$ cat src/rtl/mem_port_arbiter_pkg.sv
// Shared types for the fetch/data memory port arbiter.
// Holds the arbiter state encoding, grant encoding and default widths.
package mem_port_arbiter_pkg;

    localparam int DEF_ADDR_W = 32;
    localparam int DEF_DATA_W = 32;

    typedef enum logic [1:0] {
        IDLE   = 2'd0,
        I_WAIT = 2'd1,
        D_WAIT = 2'd2,
        I_DROP = 2'd3
    } arb_state_t;

    typedef enum logic [1:0] {
        GNT_NONE = 2'd0,
        GNT_I    = 2'd1,
        GNT_D    = 2'd2
    } grant_t;

endpackage

$ cat src/rtl/mem_port_arbiter_perf_counters.sv
// Fetch-stall and data-request event counters for the memory port arbiter.
// Only instantiated when MEM_ARB_PERF_EN is defined.
module mem_arb_perf_counters
    import mem_port_arbiter_pkg::*;
(
    input  logic        clk,
    input  logic        rst,
    input  logic        fetch_stall,
    input  logic        data_accept,
    output logic [31:0] perf_fetch_stall_cnt,
    output logic [31:0] perf_data_cnt
);

    always_ff @(posedge clk) begin
        if (rst) begin
            perf_fetch_stall_cnt <= '0;
            perf_data_cnt        <= '0;
        end else begin
            if (fetch_stall)
                perf_fetch_stall_cnt <= perf_fetch_stall_cnt + 32'd1;
            if (data_accept)
                perf_data_cnt <= perf_data_cnt + 32'd1;
        end
    end

endmodule

$ cat src/rtl/mem_port_arbiter.sv
// Single-port memory arbiter between fetch and load/store requesters.
// Optional perf counters are enabled with MEM_ARB_PERF_EN.
module mem_port_arbiter
    import mem_port_arbiter_pkg::*;
#(
    parameter int ADDR_W = DEF_ADDR_W,
    parameter int DATA_W = DEF_DATA_W,
    parameter int MASK_W = DATA_W / 8
) (
    input  logic              clk,
    input  logic              rst,
    input  logic              i_req_valid,
    output logic              i_req_ready,
    input  logic [ADDR_W-1:0] i_addr,
    output logic              i_resp_valid,
    output logic [DATA_W-1:0] i_rdata,
    input  logic              d_req_valid,
    output logic              d_req_ready,
    input  logic [ADDR_W-1:0] d_addr,
    input  logic [DATA_W-1:0] d_wdata,
    input  logic [MASK_W-1:0] d_wmask,
    output logic              d_resp_valid,
    output logic [DATA_W-1:0] d_rdata,
    input  logic              flush,
    output logic              mem_req_valid,
    input  logic              mem_req_ready,
    output logic [ADDR_W-1:0] mem_addr,
    output logic [DATA_W-1:0] mem_wdata,
    output logic [MASK_W-1:0] mem_wmask,
    input  logic              mem_resp_valid,
    input  logic [DATA_W-1:0] mem_rdata
`ifdef MEM_ARB_PERF_EN
    ,
    output logic [31:0]       perf_fetch_stall_cnt,
    output logic [31:0]       perf_data_cnt
`endif
);

    arb_state_t state;
    arb_state_t state_d;
    grant_t     grant;
    logic       free;

    always_ff @(posedge clk) begin
        if (rst)
            state <= IDLE;
        else
            state <= state_d;
    end

    // A response in any wait state retires the transaction and frees
    // the slot in the same cycle, so the next request issues back-to-back.
    always_comb begin
        free  = (state == IDLE) || mem_resp_valid;
        grant = GNT_NONE;
        if (!rst && free) begin
            if (d_req_valid)
                grant = GNT_D;
            else if (i_req_valid && !flush)
                grant = GNT_I;
        end
    end

    always_comb begin
        mem_req_valid = (grant != GNT_NONE);
        mem_addr      = i_addr;
        mem_wdata     = '0;
        mem_wmask     = '0;
        if (grant == GNT_D) begin
            mem_addr  = d_addr;
            mem_wdata = d_wdata;
            mem_wmask = d_wmask;
        end
        d_req_ready = (grant == GNT_D) && mem_req_ready;
        i_req_ready = (grant == GNT_I) && mem_req_ready;
    end

    always_comb begin
        state_d = state;
        if (free) begin
            state_d = IDLE;
            if (mem_req_ready) begin
                case (grant)
                    GNT_D:   state_d = D_WAIT;
                    GNT_I:   state_d = I_WAIT;
                    default: state_d = IDLE;
                endcase
            end
        end else if (state == I_WAIT && flush) begin
            state_d = I_DROP;
        end
    end

    // A data access is older than any redirect, so flush never kills it.
    always_comb begin
        i_resp_valid = !rst && (state == I_WAIT) && mem_resp_valid && !flush;
        d_resp_valid = !rst && (state == D_WAIT) && mem_resp_valid;
        i_rdata      = mem_rdata;
        d_rdata      = mem_rdata;
    end

`ifdef MEM_ARB_PERF_EN
    mem_arb_perf_counters u_perf (
        .clk                  (clk),
        .rst                  (rst),
        .fetch_stall          (i_req_valid && !i_req_ready && !flush),
        .data_accept          (d_req_valid && d_req_ready),
        .perf_fetch_stall_cnt (perf_fetch_stall_cnt),
        .perf_data_cnt        (perf_data_cnt)
    );
`endif

endmodule
$ cat config.mk
export PLATFORM = asap7
export DESIGN_NAME = mem_port_arbiter
export DESIGN_NICKNAME = d
export VERILOG_FILES = /design/src/rtl/mem_port_arbiter_pkg.sv /design/src/rtl/mem_port_arbiter_perf_counters.sv /design/src/rtl/mem_port_arbiter.sv
export SDC_FILE = /design/constraint.sdc
export NUM_CORES = 1
export LEC_CHECK = 0
export BUFFER_PORTS_ARGS = -buffer_cell BUFx2_ASAP7_75t_R
export CORE_ASPECT_RATIO = 1.25
export CORE_MARGIN = 1.2
export CORE_UTILIZATION = 30
export CORNER = TC
export CTS_BUF_LIST = BUFx16f_ASAP7_75t_R
export CTS_CLUSTER_SIZE = 10
export DETAILED_ROUTE_END_ITERATION = 8
export PLACE_DENSITY = 0.83
export SLEW_MARGIN = 25
export SYNTH_ARGS = -nofsm -noshare
export SYNTH_HDL_FRONTEND = slang
export SYNTH_HIERARCHICAL = 1
export SYNTH_MINIMUM_KEEP_SIZE = 0
export SYNTH_SLANG_ARGS = --single-unit
$ cat constraint.sdc
# times in ps, capacitances in fF
create_clock -name clk -period 282 [get_ports clk]
set_clock_uncertainty 5 [all_clocks]
set_input_delay 70.5 -clock clk [delete_from_list [all_inputs] [get_ports clk]]
set_output_delay 70.5 -clock clk [all_outputs]
set_load 0.5 [all_outputs]
==> results.toml, run 1 <==
[sta]
max_freq_mhz = 3270
period_share = 1.084
slew-limit-headroom = 0.7811
hold_viol = 0
final_max_slew_viol_count = 0
fin_crit_ps = 305.8
rsz0062_at_grt = "yes"
max_slew.worst_pin.slew_ps = 70.06
hold_ws_ps = 75.08
layout_setup_ws_ps = -23.78
setup_violations = 69

[drt]
vias = 2388
final_antenna_net_count = 0
drt_first_pass_iters = 4
routed-wl-m3_um = 333
wirelength_um = 833
wl_m4_um = 120
routedWlPerCell_um = 2.130
drc_errors = 0
post_drt_via_cell_ratio = 6.107
wl_m2_um = 261
drt_iter0_drc = 33

[clock_network]
clk_pin_slew_ps = 6
cts_buffers = 3
clk_latency_ps = 34
cts_sinks = 2
ctsRootBufferMaster = "BUFx16f"
clockBufferDepth = 2
cts_hold_buf = 0
cts_tree = "built"
htreeDepth = 1

[die]
core_um2 = 64.95
row_count = 33
initial_core_util = 0.3138
die_w_um = 9.772
die_area_um2 = 113.5
num_io_pins = 276
chipHeight_um = 11.62

[worst_setup_path]
critPathCaptureType = "output port"
start_kind = "register"
crit_type = "reg -> out"
cp.arrival_ps = 230
regToRegSetupSlack_ps = 91
critical_path.cell_chain = "AO21x2, AND3x4, BUFx6f, AND2x2, BUFx2"
path_delay_family = "flip-flops"
critPathRequiredTime_ps = 207
crit_buf_inv = 2
cpMaxStageDelayCell = "DFFHQNx1"
cp_max_fo = 9
max_stage_delay_ps = 59

[layout]
drive_gt1_frac = 0.7692
reg_top3 = "state (2)"
top_register = "state"
stdcell_area_um2 = 33.49
nets = 466
final_common_cell = "BUFx2"
largest_register_ff_count = 2
fin_cells = 391
final_cell_mix = "140 x BUFx2, 35 x BUFx3, 34 x AO21x1"
num_antenna_cells = 0
area_delta_synth_final_pct = 64.31

[placement]
io_buffers = 179
dp_worst_setup_slack_ps = -20.25
dp.cells = 380
post_dp_cell_area_um2 = 29.71
place_congestion = 0.5333
dp_hpwl_um = 676.6

[flow_run]
drv_cap = 0

[power]
leakagePower_nw = 38.54
power_density_mw_per_mm2 = 6215
ir_drop_mv = 2.100

[synth]
synth_nets = 344
synth_warnings = 32
avgSynthCellArea_um2 = 0.09943
ys_ff_latch = 2
synth_cell_types = 18
synth_area_um2 = 20.38
seq_area_frac_synth = 0.02861
synthCells = 205

[global_route]
grt-ovfl-total = 0
grt_pass1_wl_mm = 1.220
grt_max_degree = 39
grt_use_total = 0.08319
first_global_vias = 2388

[worst_hold_path]
hold_path.class = "in -> reg"

[outcome]
status = "finished with violations"
violations = "negative setup slack"
## kinds of logic after synthesis
kind of cell	count (synthesis)	share of synthesized area
simple gates	79	0.4557
compound gates	37	0.1624
flops	2	0.02861
buf+inv	87	0.3534
## worst reg2reg max path, delay by kind of cell, from the launching register on
kind / cells / stage delay (ps)
simple gates: 1 / 24
buf+inv: 3 / 51
compound gates: 2 / 36
flops: 1 / 59
## per-layer routing
| metal | part of all wire | track usage |
|---|---|---|
| M7 | 0 | 0 |
| M6 | 0.0096 | 0.009868 |
| M5 | 0.13 | 0.06159 |
| M4 | 0.14 | 0.04902 |
| M3 | 0.40 | 0.1475 |
| M2 | 0.31 | 0.1498 |
## where the power goes
part | switching, mW | leakage (nW) | total (mW) | internal (mW)
Combinational | 0.0395 | 36.6 | 0.114 | 0.0747
Clock | 0.0111 | 1.53 | 0.0841 | 0.0730
Sequential | 0.000555 | 0.448 | 0.00978 | 0.00922
Total | 0.0511 | 38.5 | 0.208 | 0.157
## path summary, 6_finish.rpt
| kind | depth (start not counted) | end | start |
|---|---|---|---|
| max | 5 | mem_wmask[0] | state[1] |
| min | 3 | state[1] | mem_req_ready |
| max reg2reg | 6 | state[1] | state[1] |
| min reg2reg | 3 | state[0] | state[1] |
## stage by stage
stage,util,setup TNS (ps),power [mW]
after CTS,0.5109,-1340,0.2078
after global placement,0.4575,-951.9,0.1087
after floorplan,-,0,0.07531
after detailed placement,0.4575,-1033,0.1098
final,0.5156,-1445,0.2082
after global routing,0.5156,-1919,0.2147
## Yosys cell counts
cell type / number / share of area
BUFx3: 5 / 0.021
AO21x1: 34 / 0.15
AND3x1: 4 / 0.017
AND4x1: 29 / 0.15
AND2x4: 30 / 0.21
AND5x1: 1 / 0.0057
DFFHQNx1: 2 / 0.029
BUFx12f: 3 / 0.039
OR4x2: 1 / 0.0057
AO21x2: 1 / 0.0050
OA211x2: 1 / 0.0057
BUFx6f: 5 / 0.036
OR3x1: 2 / 0.0086
AND4x2: 5 / 0.029
AND2x2: 7 / 0.030
INVx1: 5 / 0.011
BUFx2: 69 / 0.25
AOI21x1: 1 / 0.0057
## cell type report
cell class                      count  area [µm²]
Clock buffer                        3      0.9623
Sequential cell                     2      0.5832
Timing Repair Buffer              199       17.06
Inverter                            5      0.2333
Tap cell                           66       1.925
Multi-Input combinational cell    116       12.73
Fill cell                         352       31.46
## what timing repair did
item / in CTS / in global routing
gates cloned: 5 / 0
setup buffers: 2 / 1
setup endpoints to repair: 69 / 72
pin swaps: 6 / 1
resized for setup: 69 / 8
No activity file was read; power rests on OpenSTA's default activity.
==> run 2: changes to the inputs <==
--- a/config.mk
+++ b/config.mk
@@ -20,3 +20,4 @@
 export SYNTH_HIERARCHICAL = 1
 export SYNTH_MINIMUM_KEEP_SIZE = 0
 export SYNTH_SLANG_ARGS = --single-unit
+export TNS_END_PERCENT = 50
==> run 2 against run 1 <==
The flow still finishes with violations (negative setup slack). Wire length fell by 0.36%. First-iteration DRC count grew 6.1%. Count of clock-buffer cells in the layout did not move. Die area unchanged. Via count increased by 1.2%. Total power is 1.5% lower. Critical path depth unchanged. Combinational power hardly changed. Core utilization down 0.79 points. Sequential power about the same. Fmax is 0.15% higher. Critical endpoint unchanged. Highest routed layer unchanged.
==> results.toml, run 2 (synthesized netlist as in run 1, its figures left out) <==
[outcome]
status = "finished with violations"
violations = "negative setup slack"

[worst_setup_path]
cp-endpoint = "mem_wmask[0]"
critPathRequiredTime_ps = 207
max_stage_delay_ps = 59
crit_type = "reg -> out"
cp.arrival_ps = 230
r2r-start = "state[1]"
cpMaxStageDelayCell = "DFFHQNx1"
critPathCaptureType = "output port"
cp_max_fo = 9
r2r-end = "state[1]"
critical_path.cell_chain = "AO21x2, AND3x4, BUFx6f, AND2x2, BUFx2"
ff2ff_path_depth = 5
start_kind = "register"
regToRegSetupSlack_ps = 107
critPathLaunch = "state[0]"

[global_route]
grt_use_total = 0.08227
grt_pass1_wl_mm = 1.210
first_global_vias = 2394
grt_max_degree = 39
grt-ovfl-total = 0

[worst_hold_path]
holdPathStages = 3
hold_path.class = "in -> reg"

[power]
power_density_mw_per_mm2 = 6215
ir_drop_mv = 2.100
leakagePower_nw = 37.33
power_mw = 0.2050

[sta]
setup_violations = 69
setup_tns_ps = -1379
period_share = 1.083
layout_setup_ws_ps = -23.31
slew-limit-headroom = 0.7863
max_freq_mhz = 3275
final_max_slew_viol_count = 0
hold_viol = 0
max_slew.worst_pin.slew_ps = 68.37
fin_crit_ps = 305.3
hold_ws_ps = 74.40
rsz0062_at_grt = "yes"

[placement]
dp.cells = 380
dp_worst_setup_slack_ps = -20.25
place_congestion = 0.5333
post_dp_cell_area_um2 = 29.71
io_buffers = 179
dp_hpwl_um = 676.6

[drt]
drc_errors = 0
vias = 2416
post_drt_via_cell_ratio = 6.211
routedWlPerCell_um = 2.134
drt_iter0_drc = 35
drt_first_pass_iters = 2
wirelength_um = 830
final_antenna_net_count = 0

[clock_network]
clk_pin_slew_ps = 6
cts_tree = "built"
clk_latency_ps = 34
cts_buffers = 3
cts_sinks = 2
cts_hold_buf = 0
clockBufferDepth = 2
htreeDepth = 1
ctsRootBufferMaster = "BUFx16f"

[layout]
reg_top3 = "state (2)"
stdcell_area_um2 = 32.98
area_delta_synth_final_pct = 61.80
fin_cells = 389
final_common_cell = "BUFx2"
final_cell_mix = "154 x BUFx2, 34 x AO21x1, 30 x AND2x4"
num_antenna_cells = 0
final_util = 0.5077
largest_register_ff_count = 2
register_area_um2 = 0.5832
drive_gt1_frac = 0.7647
fill_cells = 347
nets = 464
multiInputGateArea_um2 = 12.73
top_register = "state"

[flow_run]
drv_cap = 0

[die]
chipHeight_um = 11.62
initial_core_util = 0.3138
die_area_um2 = 113.5
die_w_um = 9.772
num_io_pins = 276
core_um2 = 64.95
row_count = 33
run 2: cell types whose count changed in the layout (fill, tap and decap cells not counted):
cell    change
INVx1       +1
BUFx2      +14
BUFx3      -14
BUFx6f      -2
INVx2       -1
run 2: critical path: cells and delay by family, from the launching register on:
kind	cells	cell delay, ps
buffers and inverters	2	43
AND/OR/NAND/NOR	2	54
flip-flops	1	59
AO/OA/AOI/OAI	1	38
run 2: per-layer routing:
metal / vias to the layer above / track usage / routed length [µm]
M7: - / 0 / 0
M6: 0 / 0.009868 / 7
M5: 30 / 0.06159 / 111
M4: 150 / 0.04972 / 121
M3: 242 / 0.1443 / 329
M2: 1113 / 0.1482 / 260
M1: 881 / - / -
run 2: repair_timing:
action	4_1_cts	5_1_grt
endpoints found under the setup margin	69	70
cloned	5	0
setup buffers	0	1
gates resized for setup	45	14
hold endpoints to repair	0	0
pin swaps	4	1
run 2: area by class of cell:
type                            instances  share of cell area
Inverter                                5            0.006631
Sequential cell                         2             0.01768
Tap cell                               66             0.05836
Clock buffer                            3             0.02918
Timing Repair Buffer                  197              0.5022
Multi-Input combinational cell        116              0.3859
run 2: how the worst min path moves through the flow:
stage / from / to / slack, ps
4_1_cts: mem_req_ready / state[1] / 74
6_report: mem_req_ready / state[1] / 74
2_1_floorplan: state[0] / state[0] / 87
3_5_place_dp: state[0] / state[0] / 102
3_3_place_gp: state[0] / state[0] / 101
5_1_grt: mem_req_ready / state[1] / 75
run 2: power breakdown:
group          internal (mW)  switching (mW)  total (mW)
sequential           0.00922        0.000542     0.00977
combinational         0.0720          0.0390       0.111
clock                 0.0730          0.0111      0.0841
total                  0.154          0.0507       0.205
==> run 3: changes to the inputs <==
--- a/config.mk
+++ b/config.mk
@@ -11,9 +11,11 @@
 export CORE_UTILIZATION = 30
 export CORNER = TC
 export CTS_BUF_LIST = BUFx16f_ASAP7_75t_R
+export CTS_CLUSTER_DIAMETER = 30
 export CTS_CLUSTER_SIZE = 10
 export DETAILED_ROUTE_END_ITERATION = 8
 export PLACE_DENSITY = 0.83
+export RECOVER_POWER = 100
 export SLEW_MARGIN = 25
 export SYNTH_ARGS = -nofsm -noshare
 export SYNTH_HDL_FRONTEND = slang
==> run 3 against run 2 <==
The flow still finishes with violations (negative setup slack). Flip-flop and latch count did not move. Sequential power barely moved. Clock power barely moved. Sequential share of layout area barely moved. Critical path type unchanged.
==> results.toml, run 3 (synthesized netlist as in run 1, its figures left out) <==
[outcome]
status = "finished with violations"
violations = "negative setup slack"

[worst_setup_path]
crit_type = "reg -> out"
cp.arrival_ps = 230
cpMaxStageDelayCell = "DFFHQNx1"
critical_path.cell_chain = "AO21x2, AND3x4, BUFx6f, AND2x2, BUFx2"
cp_max_fo = 9
critPathRequiredTime_ps = 207
start_kind = "register"
critPathCaptureType = "output port"
max_stage_delay_ps = 59

[drt]
final_antenna_net_count = 0
vias = 2410
routedWlPerCell_um = 2.126
post_drt_via_cell_ratio = 6.195
wl_m4_um = 123
routed-wl-m3_um = 327
drt_first_pass_iters = 2
drt_iter0_drc = 38
wirelength_um = 827
wl_m2_um = 257
drc_errors = 0

[placement]
dp_worst_setup_slack_ps = -20.25
post_dp_cell_area_um2 = 29.71
dp_hpwl_um = 676.6
place_congestion = 0.5333
dp.cells = 380
io_buffers = 179

[layout]
top_register = "state"
stdcell_area_um2 = 32.95
largest_register_ff_count = 2
area_delta_synth_final_pct = 61.66
multiInputGateArea_um2 = 12.73
nets = 464
register_area_um2 = 0.5832
fill_cells = 349
fin_cells = 389
final_cell_mix = "156 x BUFx2, 34 x AO21x1, 30 x AND2x4"
reg_top3 = "state (2)"
drive_gt1_frac = 0.7647
final_common_cell = "BUFx2"
num_antenna_cells = 0

[sta]
layout_setup_ws_ps = -23.26
period_share = 1.082
max_freq_mhz = 3276
fin_crit_ps = 305.3
rsz0062_at_grt = "yes"
hold_viol = 0
max_slew.worst_pin.slew_ps = 68.51
slew-limit-headroom = 0.7859
final_max_slew_viol_count = 0
setup_violations = 69

[power]
leakagePower_nw = 37.25
ir_drop_mv = 2.100
power_mw = 0.2047
power_density_mw_per_mm2 = 6213

[clock_network]
cts_tree = "built"
ctsRootBufferMaster = "BUFx16f"
cts_buffers = 3
clockBufferDepth = 2
clk_latency_ps = 34
clk_pin_slew_ps = 6
cts_sinks = 2
htreeDepth = 1
cts_hold_buf = 0

[die]
row_count = 33
num_io_pins = 276
initial_core_util = 0.3138
core_um2 = 64.95
die_area_um2 = 113.5
die_w_um = 9.772
chipHeight_um = 11.62

[global_route]
grt_pass1_wl_mm = 1.210
first_global_vias = 2394
grt-ovfl-total = 0
grt_use_total = 0.08227
grt_max_degree = 39

[flow_run]
drv_cap = 0

[worst_hold_path]
hold_path.class = "in -> reg"
==> run 3: cell types whose count changed in the layout (fill, tap and decap cells not counted) <==
cell | previous run | this run
BUFx2 | 154 | 156
BUFx3 | 21 | 19
==> run 3: routing by layer <==
metal	vias up	part of all wire	GRT usage
M4	150	0.15	0.04972
M2	1106	0.31	0.1482
M5	30	0.13	0.06159
M3	243	0.40	0.1443
M6	0	0.0085	0.009868
M1	881	-	-
M7	-	0	0
==> run 3: where the power goes <==
part           internal (mW)  switching (mW)
Sequential           0.00922        0.000542
Combinational         0.0718          0.0390
Clock                 0.0730          0.0111
==> run 3: what timing repair did <==
action,CTS,global route
setup buffers,0,1
gates resized for setup,45,14
endpoints found under the setup margin,69,70
cloned,5,0
pin swaps,4,1
==> run 3: path summary, 6_finish.rpt <==
check                start  slack (ps)            to  cells after the start
max               state[0]         -23  mem_wmask[0]                      5
min          mem_req_ready          74      state[1]                      3
max reg2reg       state[1]         106      state[1]                      5
min reg2reg       state[1]         113      state[0]                      3
==> run 3: stage by stage <==
step / utilization / setup TNS, ps / hold slack, ps
floorplan: - / 0 / 86.80
global placement: 0.4575 / -951.9 / 100.9
detailed placement: 0.4575 / -1033 / 101.9
CTS: 0.5024 / -1425 / 74.17
global route: 0.5073 / -1739 / 75.08
finish: 0.5073 / -1376 / 74.40
==> run 3: layout make-up <==
| cell class | count | area share |
|---|---|---|
| Sequential cell | 2 | 0.01770 |
| Multi-Input combinational cell | 116 | 0.3863 |
| Tap cell | 66 | 0.05841 |
| Clock buffer | 3 | 0.02920 |
| Inverter | 5 | 0.006637 |
| Timing Repair Buffer | 197 | 0.5018 |
==> run 3: worst max-delay path: cells and delay by family (launching register included) <==
| kind | cells | cell delay, ps |
|---|---|---|
| DFF | 1 | 59 |
| and+or+nand+nor | 2 | 54 |
| buffers and inverters | 2 | 43 |
| AOI/OAI and AO/OA | 1 | 38 |
